[src/rtl/imem_loader.sv]
// Instruction-memory loader: assembles little-endian words from a byte stream,
// writes them to imem and holds the core until a complete image is in place.
// Optional trailing XOR checksum byte is enabled by defining CHECKSUM_EN.
module imem_loader #(
    parameter int          DEPTH_WORDS = 64,
    parameter logic [63:0] BASE_ADDR   = 64'd0
) (
    input  logic        clk,
    input  logic        reset,
    input  logic        load_start,
    input  logic        rx_valid,
    input  logic [7:0]  rx_data,
    output logic        rx_ready,
    output logic        imem_we,
    output logic [63:0] imem_addr,
    output logic [31:0] imem_wdata,
    output logic        cpu_hold,
    output logic        load_done,
    output logic        load_err,
    output logic [15:0] words_written
);

    typedef enum logic [2:0] {
        IDLE   = 3'd0,
        LEN_LO = 3'd1,
        LEN_HI = 3'd2,
        DATA   = 3'd3,
`ifdef CHECKSUM_EN
        CSUM   = 3'd4,
`endif
        DONE   = 3'd5,
        ERR    = 3'd6
    } state_t;

    localparam logic [15:0] DEPTH_W = 16'(DEPTH_WORDS);

`ifdef CHECKSUM_EN
    function automatic logic [7:0] xor_byte(input logic [7:0] acc, input logic [7:0] b);
        return acc ^ b;
    endfunction
`endif

    state_t      state_r, state_s;
    logic [15:0] len_r, len_s;
    logic [1:0]  byte_idx_r, byte_idx_s;
    logic [23:0] word_buf_r, word_buf_s;
    logic        rx_ready_r, rx_ready_s;
    logic        imem_we_r, imem_we_s;
    logic [63:0] imem_addr_r, imem_addr_s;
    logic [31:0] imem_wdata_r, imem_wdata_s;
    logic        cpu_hold_r, cpu_hold_s;
    logic        load_done_r, load_done_s;
    logic        load_err_r, load_err_s;
    logic [15:0] words_written_r, words_written_s;
    logic        accept_s;
    logic [15:0] len_full_s;
`ifdef CHECKSUM_EN
    logic [7:0]  csum_r, csum_s;
`endif

    assign accept_s   = rx_valid && rx_ready_r;
    assign len_full_s = {rx_data, len_r[7:0]};

    // Next-state and next-output computation for every register.
    always_comb begin
        state_s         = state_r;
        len_s           = len_r;
        byte_idx_s      = byte_idx_r;
        word_buf_s      = word_buf_r;
        imem_we_s       = 1'b0;
        imem_addr_s     = imem_addr_r;
        imem_wdata_s    = imem_wdata_r;
        words_written_s = words_written_r;
`ifdef CHECKSUM_EN
        csum_s          = csum_r;
`endif
        case (state_r)
            IDLE: begin
                if (load_start) begin
                    state_s         = LEN_LO;
                    words_written_s = 16'd0;
                end else begin
                    state_s = IDLE;
                end
            end
            LEN_LO: begin
                if (accept_s) begin
                    len_s[7:0] = rx_data;
                    state_s    = LEN_HI;
                end else begin
                    state_s = LEN_LO;
                end
            end
            LEN_HI: begin
                if (accept_s) begin
                    len_s           = len_full_s;
                    byte_idx_s      = 2'd0;
                    words_written_s = 16'd0;
`ifdef CHECKSUM_EN
                    csum_s          = 8'h00;
`endif
                    if (len_full_s == 16'd0) begin
`ifdef CHECKSUM_EN
                        state_s = CSUM;
`else
                        state_s = DONE;
`endif
                    end else if (len_full_s > DEPTH_W) begin
                        state_s = ERR;
                    end else begin
                        state_s = DATA;
                    end
                end else begin
                    state_s = LEN_HI;
                end
            end
            DATA: begin
                if (accept_s) begin
`ifdef CHECKSUM_EN
                    csum_s = xor_byte(csum_r, rx_data);
`endif
                    byte_idx_s = byte_idx_r + 2'd1;
                    case (byte_idx_r)
                        2'd0:    word_buf_s[7:0]   = rx_data;
                        2'd1:    word_buf_s[15:8]  = rx_data;
                        2'd2:    word_buf_s[23:16] = rx_data;
                        default: begin
                            imem_we_s       = 1'b1;
                            imem_wdata_s    = {rx_data, word_buf_r};
                            imem_addr_s     = BASE_ADDR + {46'd0, words_written_r, 2'b00};
                            words_written_s = words_written_r + 16'd1;
                        end
                    endcase
                    // Length is at least 1 here, so the count can only meet len on a word boundary.
                    if ((byte_idx_r == 2'd3) && ((words_written_r + 16'd1) == len_r)) begin
`ifdef CHECKSUM_EN
                        state_s = CSUM;
`else
                        state_s = DONE;
`endif
                    end else begin
                        state_s = DATA;
                    end
                end else begin
                    state_s = DATA;
                end
            end
`ifdef CHECKSUM_EN
            CSUM: begin
                if (accept_s) begin
                    state_s = (rx_data == csum_r) ? DONE : ERR;
                end else begin
                    state_s = CSUM;
                end
            end
`endif
            DONE, ERR: begin
                if (load_start) begin
                    state_s         = LEN_LO;
                    words_written_s = 16'd0;
                end else begin
                    state_s = state_r;
                end
            end
            default: begin
                state_s = IDLE;
            end
        endcase

        // Status flags follow the state a cycle late so done is never seen alongside the final write.
        load_done_s = (state_s == DONE) && (state_r == DONE);
        load_err_s  = (state_s == ERR) && (state_r == ERR);
        cpu_hold_s  = !load_done_s;
`ifdef CHECKSUM_EN
        rx_ready_s  = (state_s == LEN_LO) || (state_s == LEN_HI) ||
                      (state_s == DATA) || (state_s == CSUM);
`else
        rx_ready_s  = (state_s == LEN_LO) || (state_s == LEN_HI) || (state_s == DATA);
`endif
    end

    // State and output registers.
    always_ff @(posedge clk or posedge reset) begin
        if (reset) begin
            state_r         <= IDLE;
            len_r           <= 16'd0;
            byte_idx_r      <= 2'd0;
            word_buf_r      <= 24'd0;
            rx_ready_r      <= 1'b0;
            imem_we_r       <= 1'b0;
            imem_addr_r     <= BASE_ADDR;
            imem_wdata_r    <= 32'd0;
            cpu_hold_r      <= 1'b1;
            load_done_r     <= 1'b0;
            load_err_r      <= 1'b0;
            words_written_r <= 16'd0;
`ifdef CHECKSUM_EN
            csum_r          <= 8'h00;
`endif
        end else begin
            state_r         <= state_s;
            len_r           <= len_s;
            byte_idx_r      <= byte_idx_s;
            word_buf_r      <= word_buf_s;
            rx_ready_r      <= rx_ready_s;
            imem_we_r       <= imem_we_s;
            imem_addr_r     <= imem_addr_s;
            imem_wdata_r    <= imem_wdata_s;
            cpu_hold_r      <= cpu_hold_s;
            load_done_r     <= load_done_s;
            load_err_r      <= load_err_s;
            words_written_r <= words_written_s;
`ifdef CHECKSUM_EN
            csum_r          <= csum_s;
`endif
        end
    end

    assign rx_ready      = rx_ready_r;
    assign imem_we       = imem_we_r;
    assign imem_addr     = imem_addr_r;
    assign imem_wdata    = imem_wdata_r;
    assign cpu_hold      = cpu_hold_r;
    assign load_done     = load_done_r;
    assign load_err      = load_err_r;
    assign words_written = words_written_r;

endmodule

[config.mk]
export PLATFORM = asap7
export DESIGN_NAME = imem_loader
export DESIGN_NICKNAME = d
export VERILOG_FILES = /design/src/rtl/imem_loader.sv
export SDC_FILE = /design/constraint.sdc
export NUM_CORES = 1
export LEC_CHECK = 0
export CAP_MARGIN = 10
export CORE_UTILIZATION = 62
export CORNER = BC
export DETAILED_ROUTE_END_ITERATION = 7
export DONT_BUFFER_PORTS = 1
export GPL_TIMING_DRIVEN = 0
export PLACE_DENSITY = 0.88
export SYNTH_ARGS = -nofsm -noshare
export SYNTH_HDL_FRONTEND = slang
export SYNTH_SLANG_ARGS = --single-unit
[constraint.sdc]
# times in ps, capacitances in fF
create_clock -name clk -period 790 [get_ports clk]
set_input_delay 158 -clock clk [delete_from_list [all_inputs] [get_ports clk]]
set_output_delay 158 -clock clk [all_outputs]
set_load 5 [all_outputs]
==> flow_metrics.py, run 1 <==
metrics = {
    "outcome": {
        "status": "completed",
    },
    "global_route": {
        "grt-ovfl-total": 0,
        "grt_max_degree": 52,
        "grt_pass1_wl_um": 2831,
        "grt_pass1_vias": 5576,
        "track_usage_pct": 11.57,
    },
    "sta": {
        "slew_violations": 0,
        "fin_skew_ps": 4.419,
        "fmax_mhz": 3205,
        "rsz0062_at_grt": "no",
        "period_share_pct": 39.50,
        "relSlewSlack_pct": 62.63,
        "hold_violations": 0,
        "setup_violations": 0,
        "tightest_slew_ps": 119.6,
        "finalSetupTns_ps": 0,
        "finalCriticalPeriod_ps": 312.0,
    },
    "critical_path": {
        "cp_slowest_cell": "DFFASRHQNx1",
        "worstSetupEndpointType": "output port",
        "path_max_fanout": 6,
        "critPathTopFamily": "buffers and inverters",
        "slowest_delay_ps": 37,
        "path_cells": "BUFx2, INVx1",
        "cp.required_ps": 632,
        "cp.arrival_ps": 154,
        "critPathBufInv": 2,
        "worstSetupStartpointType": "flop",
        "worst-setup-path-type": "reg -> out",
    },
    "clocking": {
        "cts_tree": "built",
        "cts-root-buf": "BUFx4",
        "cts_buffers": 17,
        "postCtsResizedCells": 0,
        "hold_buffers": 0,
        "clock_latency_ps": 62,
        "cts_setup_buffers": 0,
        "clk_pin_slew_ps": 10,
        "cts_buffer_depth": 2,
        "cts_max_level": 4,
        "cts_sinks": 114,
    },
    "routing": {
        "ant_nets": 0,
        "dr_total_vias": 5996,
        "drtIter0Drc": 137,
        "wl_m4_um": 231,
        "dr.pass1.iters": 3,
        "wl_m3_um": 924,
        "wl_m2_um": 568,
        "routed_wl_um": 1798,
        "avgRoutedWirePerCell_um": 1.985,
        "vias_per_cell": 6.618,
        "drc": 0,
    },
    "cells_and_area": {
        "multi_input_area_um2": 34.92,
        "drive_gt1_share_pct": 33.29,
        "nets": 819,
        "final-seq-area_um2": 43.22,
        "n_antenna_cell": 0,
        "syn_to_final_growth_pct": 18.47,
        "instances_no_fill": 906,
        "fill_cells": 626,
    },
    "synthesis": {
        "syn_area_um2": 88.36,
        "yosysTopAreaCell": "DFFASRHQNx1",
        "ys_ff_latch": 114,
        "syn_area_per_cell_um2": 0.1411,
        "async_flop_share_pct": 100.0,
        "synth_warnings": 1,
        "ys_seq_area_share_pct": 48.91,
        "synthCells": 626,
        "synth_top_area_share_pct": 48.91,
        "synth-main-ff-cell": "DFFASRHQNx1",
        "synthTopCellsByArea": "DFFASRHQNx1, OA21x2, NAND2x1",
        "synth_cell_types": 37,
    },
    "worst_hold_path": {
        "hold_class": "reg -> reg",
    },
    "place": {
        "dpl.hpwl_um": 1328,
        "port_buffers": 0,
        "dpl.cell_count": 874,
        "gp_congestion": 0.5425,
    },
    "pwr": {
        "power_density_mw_per_mm2": 10170,
        "vdd_ir_drop_max_uv": 3484,
        "power_mw": 1.065,
        "p_leak_nw": 56.32,
    },
    "die": {
        "placementRows": 43,
        "die_area_um2": 194.2,
        "start_util_pct": 64.06,
        "io_pins": 129,
        "die_w_um": 13.94,
        "floorplan.core_area_um2": 137.9,
        "die_h_um": 13.94,
    },
    "job": {
        "cap_violations": 0,
    },
}
-- placed cells by master, fill, tap and decap left out, types with 15 or more instances in the layout --
cell         synthesis  routed
DFFASRHQNx1        114     114
TIEHIx1              1     114
NAND2x1             96      96
OA21x2              93      93
INVx1               83      82
BUFx2               80      81
TIELOx1              1      48
OR2x2               16      16
BUFx10               0      16
OR3x1               15      15
-- worst paths after layout --
| kind | depth (start not counted) | slack [ps] | end | from |
|---|---|---|---|---|
| setup / recovery | 2 | 478 | words_written[12] | words_written[12] |
| hold / removal | 1 | 40 | imem_addr[15] | imem_addr[15] |
| setup reg to reg | 8 | 510 | imem_addr[3] | state_r[2] |
| hold reg to reg | 1 | 40 | imem_addr[15] | imem_addr[15] |
| max in group asynchronous | 3 | 595 | len_r[3] | reset |
| min in group asynchronous | 1 | 91 | imem_addr[10] | reset |
-- kinds of logic after synthesis --
family / after synthesis / synth area share, %
other: 2 / 0.09901
flip-flops: 114 / 48.91
XOR/XNOR: 25 / 4.554
adder cells (fa/ha/maj): 1 / 0.1485
AO/OA/AOI/OAI: 138 / 16.58
buffers and inverters: 169 / 11.47
AND/OR/NAND/NOR: 177 / 18.23
-- sequential cells by signal (all words and copies together), names as in the netlist --
| name | cells |
|---|---|
| imem_wdata | 32 |
| word_buf_r | 24 |
| imem_addr | 16 |
| len_r | 16 |
| words_written | 16 |
| state_r | 3 |
| byte_idx_r | 2 |
| cpu_hold | 1 |
| imem_we | 1 |
| load_done | 1 |
| load_err | 1 |
| rx_ready | 1 |
-- layer usage --
layer	up-vias	GRT usage, %	share of wire, %
M7	-	0	0
M6	0	0	0
M5	0	3.553	4.1
M4	92	4.144	13
M3	478	24.67	51
M2	3272	24.26	32
M1	2154	-	-
-- final cells by class --
cell class / instances / area share, %
sequential: 114 / 41.29
tie: 162 / 6.770
timing repair buffer: 2 / 0.6129
clock inverter: 3 / 0.2368
inverter: 84 / 3.552
buffer: 85 / 6.157
multi-input combinational: 341 / 33.36
clock buffer: 29 / 5.628
tap: 86 / 2.396
-- synthesized netlist by cell type, types with 5 or more instances --
master       number
NAND2x1          96
INVx1            83
AND4x1            5
OAI21x1          13
XNOR2x2          13
AOI21x1           5
AO21x1           10
AND3x1           11
OA211x2           6
OR4x1            10
BUFx2            80
OA21x2           93
DFFASRHQNx1     114
OR3x1            15
OR2x2            16
NOR2x1            7
XOR2x2           11
AND2x2            6
-- power breakdown --
group	switching, mW	total (mW)	internal (mW)
Clock	0.0916	0.302	0.210
Combinational	0.226	0.409	0.183
Sequential	0.0511	0.354	0.303
Total	0.369	1.06	0.696
-- worst reg2reg max path, delay by kind of cell, from the launching register on --
| kind | cells | stage delay [ps] |
|---|---|---|
| simple gates | 3 | 98 |
| buf+inv | 4 | 98 |
| flops | 1 | 47 |
| compound gates | 1 | 22 |
-- through the flow --
step | instance area (um2) | setup WS, ps | hold WS, ps | util, %
5_1_grt | 104.7 | 472.6 | 41.54 | 75.89
2_1_floorplan | 95.35 | 334.7 | 38.08 | -
3_5_place_dp | 98.53 | 445.3 | 39.55 | 71.44
6_report | 104.7 | 478.0 | 39.86 | 75.89
3_3_place_gp | 97.86 | 280.9 | 39.35 | 70.95
4_1_cts | 104.7 | 478.4 | 39.76 | 75.89
Note: power is estimated with default switching activity, not from simulation.
==> inputs of run 2 (changes only) <==
--- a/config.mk
+++ b/config.mk
@@ -6,12 +6,12 @@
 export NUM_CORES = 1
 export LEC_CHECK = 0
 export CAP_MARGIN = 10
-export CORE_UTILIZATION = 62
+export CORE_UTILIZATION = 57
 export CORNER = BC
 export DETAILED_ROUTE_END_ITERATION = 7
 export DONT_BUFFER_PORTS = 1
 export GPL_TIMING_DRIVEN = 0
-export PLACE_DENSITY = 0.88
+export PLACE_DENSITY = 0.86
 export SYNTH_ARGS = -nofsm -noshare
 export SYNTH_HDL_FRONTEND = slang
 export SYNTH_SLANG_ARGS = --single-unit
==> constraint.sdc (replaced) <==
# times in ps, capacitances in fF
create_clock -name clk -period 260 [get_ports clk]
set_input_delay 52 -clock clk [delete_from_list [all_inputs] [get_ports clk]]
set_output_delay 52 -clock clk [all_outputs]
set_load 5 [all_outputs]
==> run 2 against run 1 <==
Compared with the run above: die area rose by 7.5%; via count rose by 2.8%; count of clock-buffer cells in the layout fell by 2; cell area rose by 1.2%; final cell count rose by 2.5%; worst setup slack got worse by 470 ps; global-route usage fell by 0.31 points; sequential power rose to 3.0 times the previous value; combinational power rose to 3.1 times the previous value; register-to-register slack got worse by 510 ps; critical path depth rose by 6; non-clock buffer count rose by 19; largest power group unchanged.
==> flow_metrics.py, run 2 (synthesized netlist as in run 1, its figures left out) <==
metrics = {
    "outcome": {
        "status": "completed",
    },
    "sta": {
        "relSlewSlack_pct": 53.86,
        "rsz0062_at_grt": "no",
        "tightest_slew_ps": 147.7,
        "finalCriticalPeriod_ps": 255.6,
        "slew_violations": 0,
        "finalSetupTns_ps": 0,
        "fin_skew_ps": 4.021,
        "timing.final.ws_setup_ps": 4.360,
        "setup_violations": 0,
        "fmax_mhz": 3912,
        "hold_violations": 0,
        "fin_worst_hold_slack_ps": 0.1151,
        "period_share_pct": 98.32,
    },
    "cells_and_area": {
        "instances_no_fill": 929,
        "n_antenna_cell": 0,
        "final_cell_mix": "DFFASRHQNx1, TIEHIx1, NAND2x1",
        "syn_to_final_growth_pct": 19.83,
        "fin_area_um2": 105.9,
        "finish.utilization_pct": 70.16,
        "largest_reg_flops": 32,
        "nets": 838,
        "drive_gt1_share_pct": 35.16,
        "fill_cells": 720,
    },
    "critical_path": {
        "worstSetupStartpointType": "flop",
        "worstSetupEndpointType": "flop",
        "path_max_fanout": 8,
        "reg2reg_setup_slack_ps": 4,
        "worst-setup-path-type": "reg -> reg",
        "timing.rr.start": "words_written[1]",
        "r2r_end": "state_r[1]",
        "cp.arrival_ps": 312,
        "r2r_cells": 8,
        "cp.required_ps": 316,
    },
    "clocking": {
        "cts_buffer_depth": 2,
        "cts-root-buf": "BUFx4",
        "cts_sinks": 114,
        "clock_latency_ps": 62,
        "clk_pin_slew_ps": 11,
        "cts_buffers": 17,
        "cts_tree": "built",
        "cts_max_level": 4,
    },
    "die": {
        "die_h_um": 14.45,
        "start_util_pct": 58.55,
        "floorplan.core_area_um2": 150.9,
        "die_area_um2": 208.8,
        "placementRows": 45,
        "io_pins": 129,
        "die_w_um": 14.45,
    },
    "place": {
        "place_area_um2": 98.33,
        "gp_congestion": 0.5550,
        "dpl.hpwl_um": 1341,
        "dpl.cell_count": 877,
        "port_buffers": 0,
        "pre_cts_slack_ps": -7.599,
    },
    "global_route": {
        "grt-ovfl-total": 0,
        "grt_pass1_vias": 5738,
        "grt_pass1_wl_um": 2970,
        "track_usage_pct": 11.26,
        "grt_max_degree": 61,
    },
    "pwr": {
        "power_mw": 3.203,
        "vdd_ir_drop_max_uv": 7970,
        "power_density_mw_per_mm2": 30250,
        "p_leak_nw": 58.00,
    },
    "routing": {
        "routed_wl_um": 1899,
        "avgRoutedWirePerCell_um": 2.044,
        "vias_per_cell": 6.636,
        "ant_nets": 0,
        "dr.pass1.iters": 4,
        "drc": 0,
        "drtIter0Drc": 116,
        "dr_total_vias": 6165,
    },
    "job": {
        "cap_violations": 0,
    },
    "worst_hold_path": {
        "hold_class": "in -> async",
    },
}
-- run 2: cell count changes in the layout (fill, tap and decap cells not counted), sizes merged --
| cell | before | now |
|---|---|---|
| BUF | 116 | 133 |
| INV | 87 | 89 |
-- run 2: worst max-delay path, stage by stage, from the launching register on --
cell	delay (ps)
DFFASRHQNx1	42
BUFx6f	15
OR5x1	30
BUFx6f	17
OR4x2	36
AO21x1	19
AO221x1	21
OR5x1	43
AO21x2	22
-- run 2: how the worst max path moves through the flow --
stage                                start                end  slack [ps]  cells after the start
final                     words_written[1]         state_r[1]           4                      8
after global routing      words_written[1]         state_r[2]        0.05                      9
after CTS                       state_r[2]  words_written[12]         0.2                      9
after detailed placement        state_r[2]       imem_addr[5]          -8                      8
after global placement          state_r[2]       imem_addr[6]          -3                      8
after floorplan           words_written[3]         state_r[2]          13                      7
-- run 2: timing repair --
action / CTS / global route
setup buffers: 9 / 3
endpoints found under the hold margin: 39 / 0
hold buffers: 8 / 0
endpoints found under the setup margin: 47 / 53
resized for setup: 6 / 5
pin swaps: 3 / 5
-- run 2: final cells by class --
class,instances,area [um2],area share [%]
clock buffer,27,5.365,5.067
tie,162,7.086,6.692
sequential,114,43.22,40.82
multi-input combinational,341,34.96,33.02
clock inverter,5,0.3791,0.3580
tap,90,2.624,2.479
buffer,85,6.576,6.210
inverter,84,3.718,3.511
timing repair buffer,21,1.954,1.845
-- run 2: power breakdown --
group | internal [mW] | leakage (nW) | total (mW) | switching [mW]
logic | 0.567 | 39.7 | 1.26 | 0.696
registers | 0.921 | 13.0 | 1.07 | 0.153
clock network | 0.583 | 5.34 | 0.866 | 0.284
total | 2.07 | 58.0 | 3.20 | 1.13
-- run 2: per-layer routing --
layer / wire length (um) / part of all wire, % / track usage [%] / vias up
M7: 0 / 0 / 0 / -
M6: 0 / 0 / 0 / 0
M5: 106 / 5.6 / 4.440 / 0
M4: 251 / 13 / 4.017 / 115
M3: 980 / 52 / 24.11 / 560
M2: 560 / 29 / 22.61 / 3298
M1: - / - / - / 2192
==> inputs of run 3 (changes only) <==
--- a/config.mk
+++ b/config.mk
@@ -12,6 +12,7 @@
 export DONT_BUFFER_PORTS = 1
 export GPL_TIMING_DRIVEN = 0
 export PLACE_DENSITY = 0.86
+export RECOVER_POWER = 25
 export SYNTH_ARGS = -nofsm -noshare
 export SYNTH_HDL_FRONTEND = slang
 export SYNTH_SLANG_ARGS = --single-unit
==> run 3 against run 2 <==
Compared with the run above: the run now ends with max-capacitance violations, max-slew violations unresolved; clock skew down 0.32 ps; cell area fell by 0.25%; clock power about the same; first-iteration DRC count up 0.86%; non-clock buffer count unchanged; sequential cell count unchanged; highest routed layer unchanged; die area unchanged; utilization shrank 0.17 points; total power about the same; worst setup slack lost 0.90 ps; largest power group unchanged.
==> flow_metrics.py, run 3 (synthesized netlist as in run 1, its figures left out) <==
metrics = {
    "cells_and_area": {
        "fill_cells": 723,
        "drive_gt1_share_pct": 35.04,
        "instances_no_fill": 929,
        "syn_to_final_growth_pct": 19.54,
        "largest_reg_flops": 32,
        "final_cell_mix": "DFFASRHQNx1, TIEHIx1, NAND2x1",
        "nets": 838,
        "n_antenna_cell": 0,
    },
    "global_route": {
        "grt_pass1_wl_um": 2970,
        "grt_max_degree": 61,
        "track_usage_pct": 11.26,
        "grt_pass1_vias": 5738,
        "grt-ovfl-total": 0,
    },
    "sta": {
        "fin_skew_ps": 3.697,
        "finalSetupTns_ps": 0,
        "finalCriticalPeriod_ps": 256.5,
        "slew_violations": 61,
        "period_share_pct": 98.67,
        "relSlewSlack_pct": -16.01,
        "setup_violations": 0,
        "rsz0062_at_grt": "no",
        "fin_worst_hold_slack_ps": 4.695,
        "tightest_slew_ps": 371.2,
        "hold_violations": 0,
        "fmax_mhz": 3898,
        "timing.final.ws_setup_ps": 3.457,
    },
    "place": {
        "port_buffers": 0,
        "dpl.hpwl_um": 1341,
        "gp_congestion": 0.5550,
        "pre_cts_slack_ps": -7.599,
        "dpl.cell_count": 877,
    },
    "die": {
        "die_w_um": 14.45,
        "die_area_um2": 208.8,
        "floorplan.core_area_um2": 150.9,
        "io_pins": 129,
        "placementRows": 45,
        "start_util_pct": 58.55,
        "die_h_um": 14.45,
    },
    "outcome": {
        "status": "finished with violations",
        "violations": "max-capacitance violations, max-slew violations",
    },
    "pwr": {
        "vdd_ir_drop_max_uv": 7980,
        "power_density_mw_per_mm2": 30320,
        "p_leak_nw": 57.70,
        "comb_power_share_pct": 39.4,
        "swShare_pct": 35.34,
        "intPower_mw": 2.070,
        "pwr-share-clk_pct": 27.0,
        "seq_power_share_pct": 33.6,
        "p_sw_mw": 1.132,
        "power_mw": 3.202,
    },
    "worst_hold_path": {
        "worstHoldStart": "rx_data[7]",
        "whs_endpoint": "imem_wdata[31]",
        "whs_path_depth": 2,
        "hold_class": "in -> reg",
    },
    "clocking": {
        "clk_pin_slew_ps": 10,
        "cts_max_level": 4,
        "clock_latency_ps": 62,
        "cts-root-buf": "BUFx4",
        "cts_sinks": 114,
        "cts_buffer_depth": 2,
        "cts_buffers": 17,
        "cts_tree": "built",
    },
    "routing": {
        "drtIter0Drc": 117,
        "dr_total_vias": 6181,
        "avgRoutedWirePerCell_um": 2.036,
        "vias_per_cell": 6.653,
        "ant_nets": 0,
        "dr.pass1.iters": 4,
        "drc": 0,
        "routed_wl_um": 1891,
    },
    "critical_path": {
        "cp.arrival_ps": 303,
        "path_max_fanout": 10,
        "reg2reg_setup_slack_ps": 3,
        "r2r_cells": 8,
        "worstSetupStartpointType": "flop",
        "worstSetupEndpointType": "flop",
        "cp.required_ps": 306,
        "worst-setup-path-type": "reg -> reg",
        "timing.rr.start": "state_r[0]",
        "r2r_end": "imem_addr[3]",
    },
    "job": {
        "cap_violations": 1,
    },
}
## run 3: what timing repair did
| action | in CTS | in global routing |
|---|---|---|
| setup buffers | 9 | 3 |
| hold buffers | 8 | 0 |
| hold endpoints to repair | 39 | 0 |
| gates resized for setup | 6 | 5 |
| pin swaps | 3 | 5 |
| setup endpoints to repair | 47 | 53 |
## run 3: layout make-up
class	instances	area, um2	share of cell area, %
Sequential cell	114	43.22	40.92
Timing Repair Buffer	21	1.720	1.629
Clock buffer	27	5.365	5.080
Tap cell	90	2.624	2.485
Clock inverter	5	0.3791	0.3589
Tie cell	162	7.086	6.709
Multi-Input combinational cell	341	34.96	33.10
Buffer	85	6.576	6.226
Inverter	84	3.689	3.493
## run 3: worst max-delay path: stages (launching register included)
cell and delay, ps:
DFFASRHQNx1 39, BUFx3 22, OR3x2 33, OR3x2 32, OR2x2 25, INVx2 17
BUFx4f 22, BUFx3 24, OA21x2 19
## run 3: power groups by stage
| stage | logic (mW) | registers, mW | clock network [mW] |
|---|---|---|---|
| 6_report | 1.26 | 1.08 | 0.865 |
| 5_1_grt | 1.31 | 1.09 | 0.892 |
| 3_5_place_dp | 1.23 | 1.08 | 0 |
| 3_3_place_gp | 1.21 | 1.08 | 0 |
| 2_1_floorplan | 1.14 | 1.06 | 0 |
| 4_1_cts | 1.25 | 1.07 | 0.866 |
## run 3: worst max-delay path by stage
stage	from	end	slack, ps
6_report	state_r[0]	imem_addr[3]	3
5_1_grt	words_written[1]	state_r[2]	0.05
4_1_cts	state_r[2]	words_written[12]	0.2
3_5_place_dp	state_r[2]	imem_addr[5]	-8
3_3_place_gp	state_r[2]	imem_addr[6]	-3
2_1_floorplan	words_written[3]	state_r[2]	13
## run 3: stage by stage
| stage | util, % | cell area [um2] |
|---|---|---|
| after floorplan | - | 95.37 |
| after global placement | 64.94 | 97.99 |
| after detailed placement | 65.16 | 98.33 |
| after CTS | 69.93 | 105.5 |
| after global routing | 69.99 | 105.6 |
| final | 69.99 | 105.6 |
## run 3: per-layer routing
layer	global-route usage [%]	vias up	wire length, um
M7	0	-	0
M6	0	0	0
M5	4.440	0	105
M4	4.017	119	251
M3	24.11	550	971
M2	22.61	3320	563
M1	-	2192	-
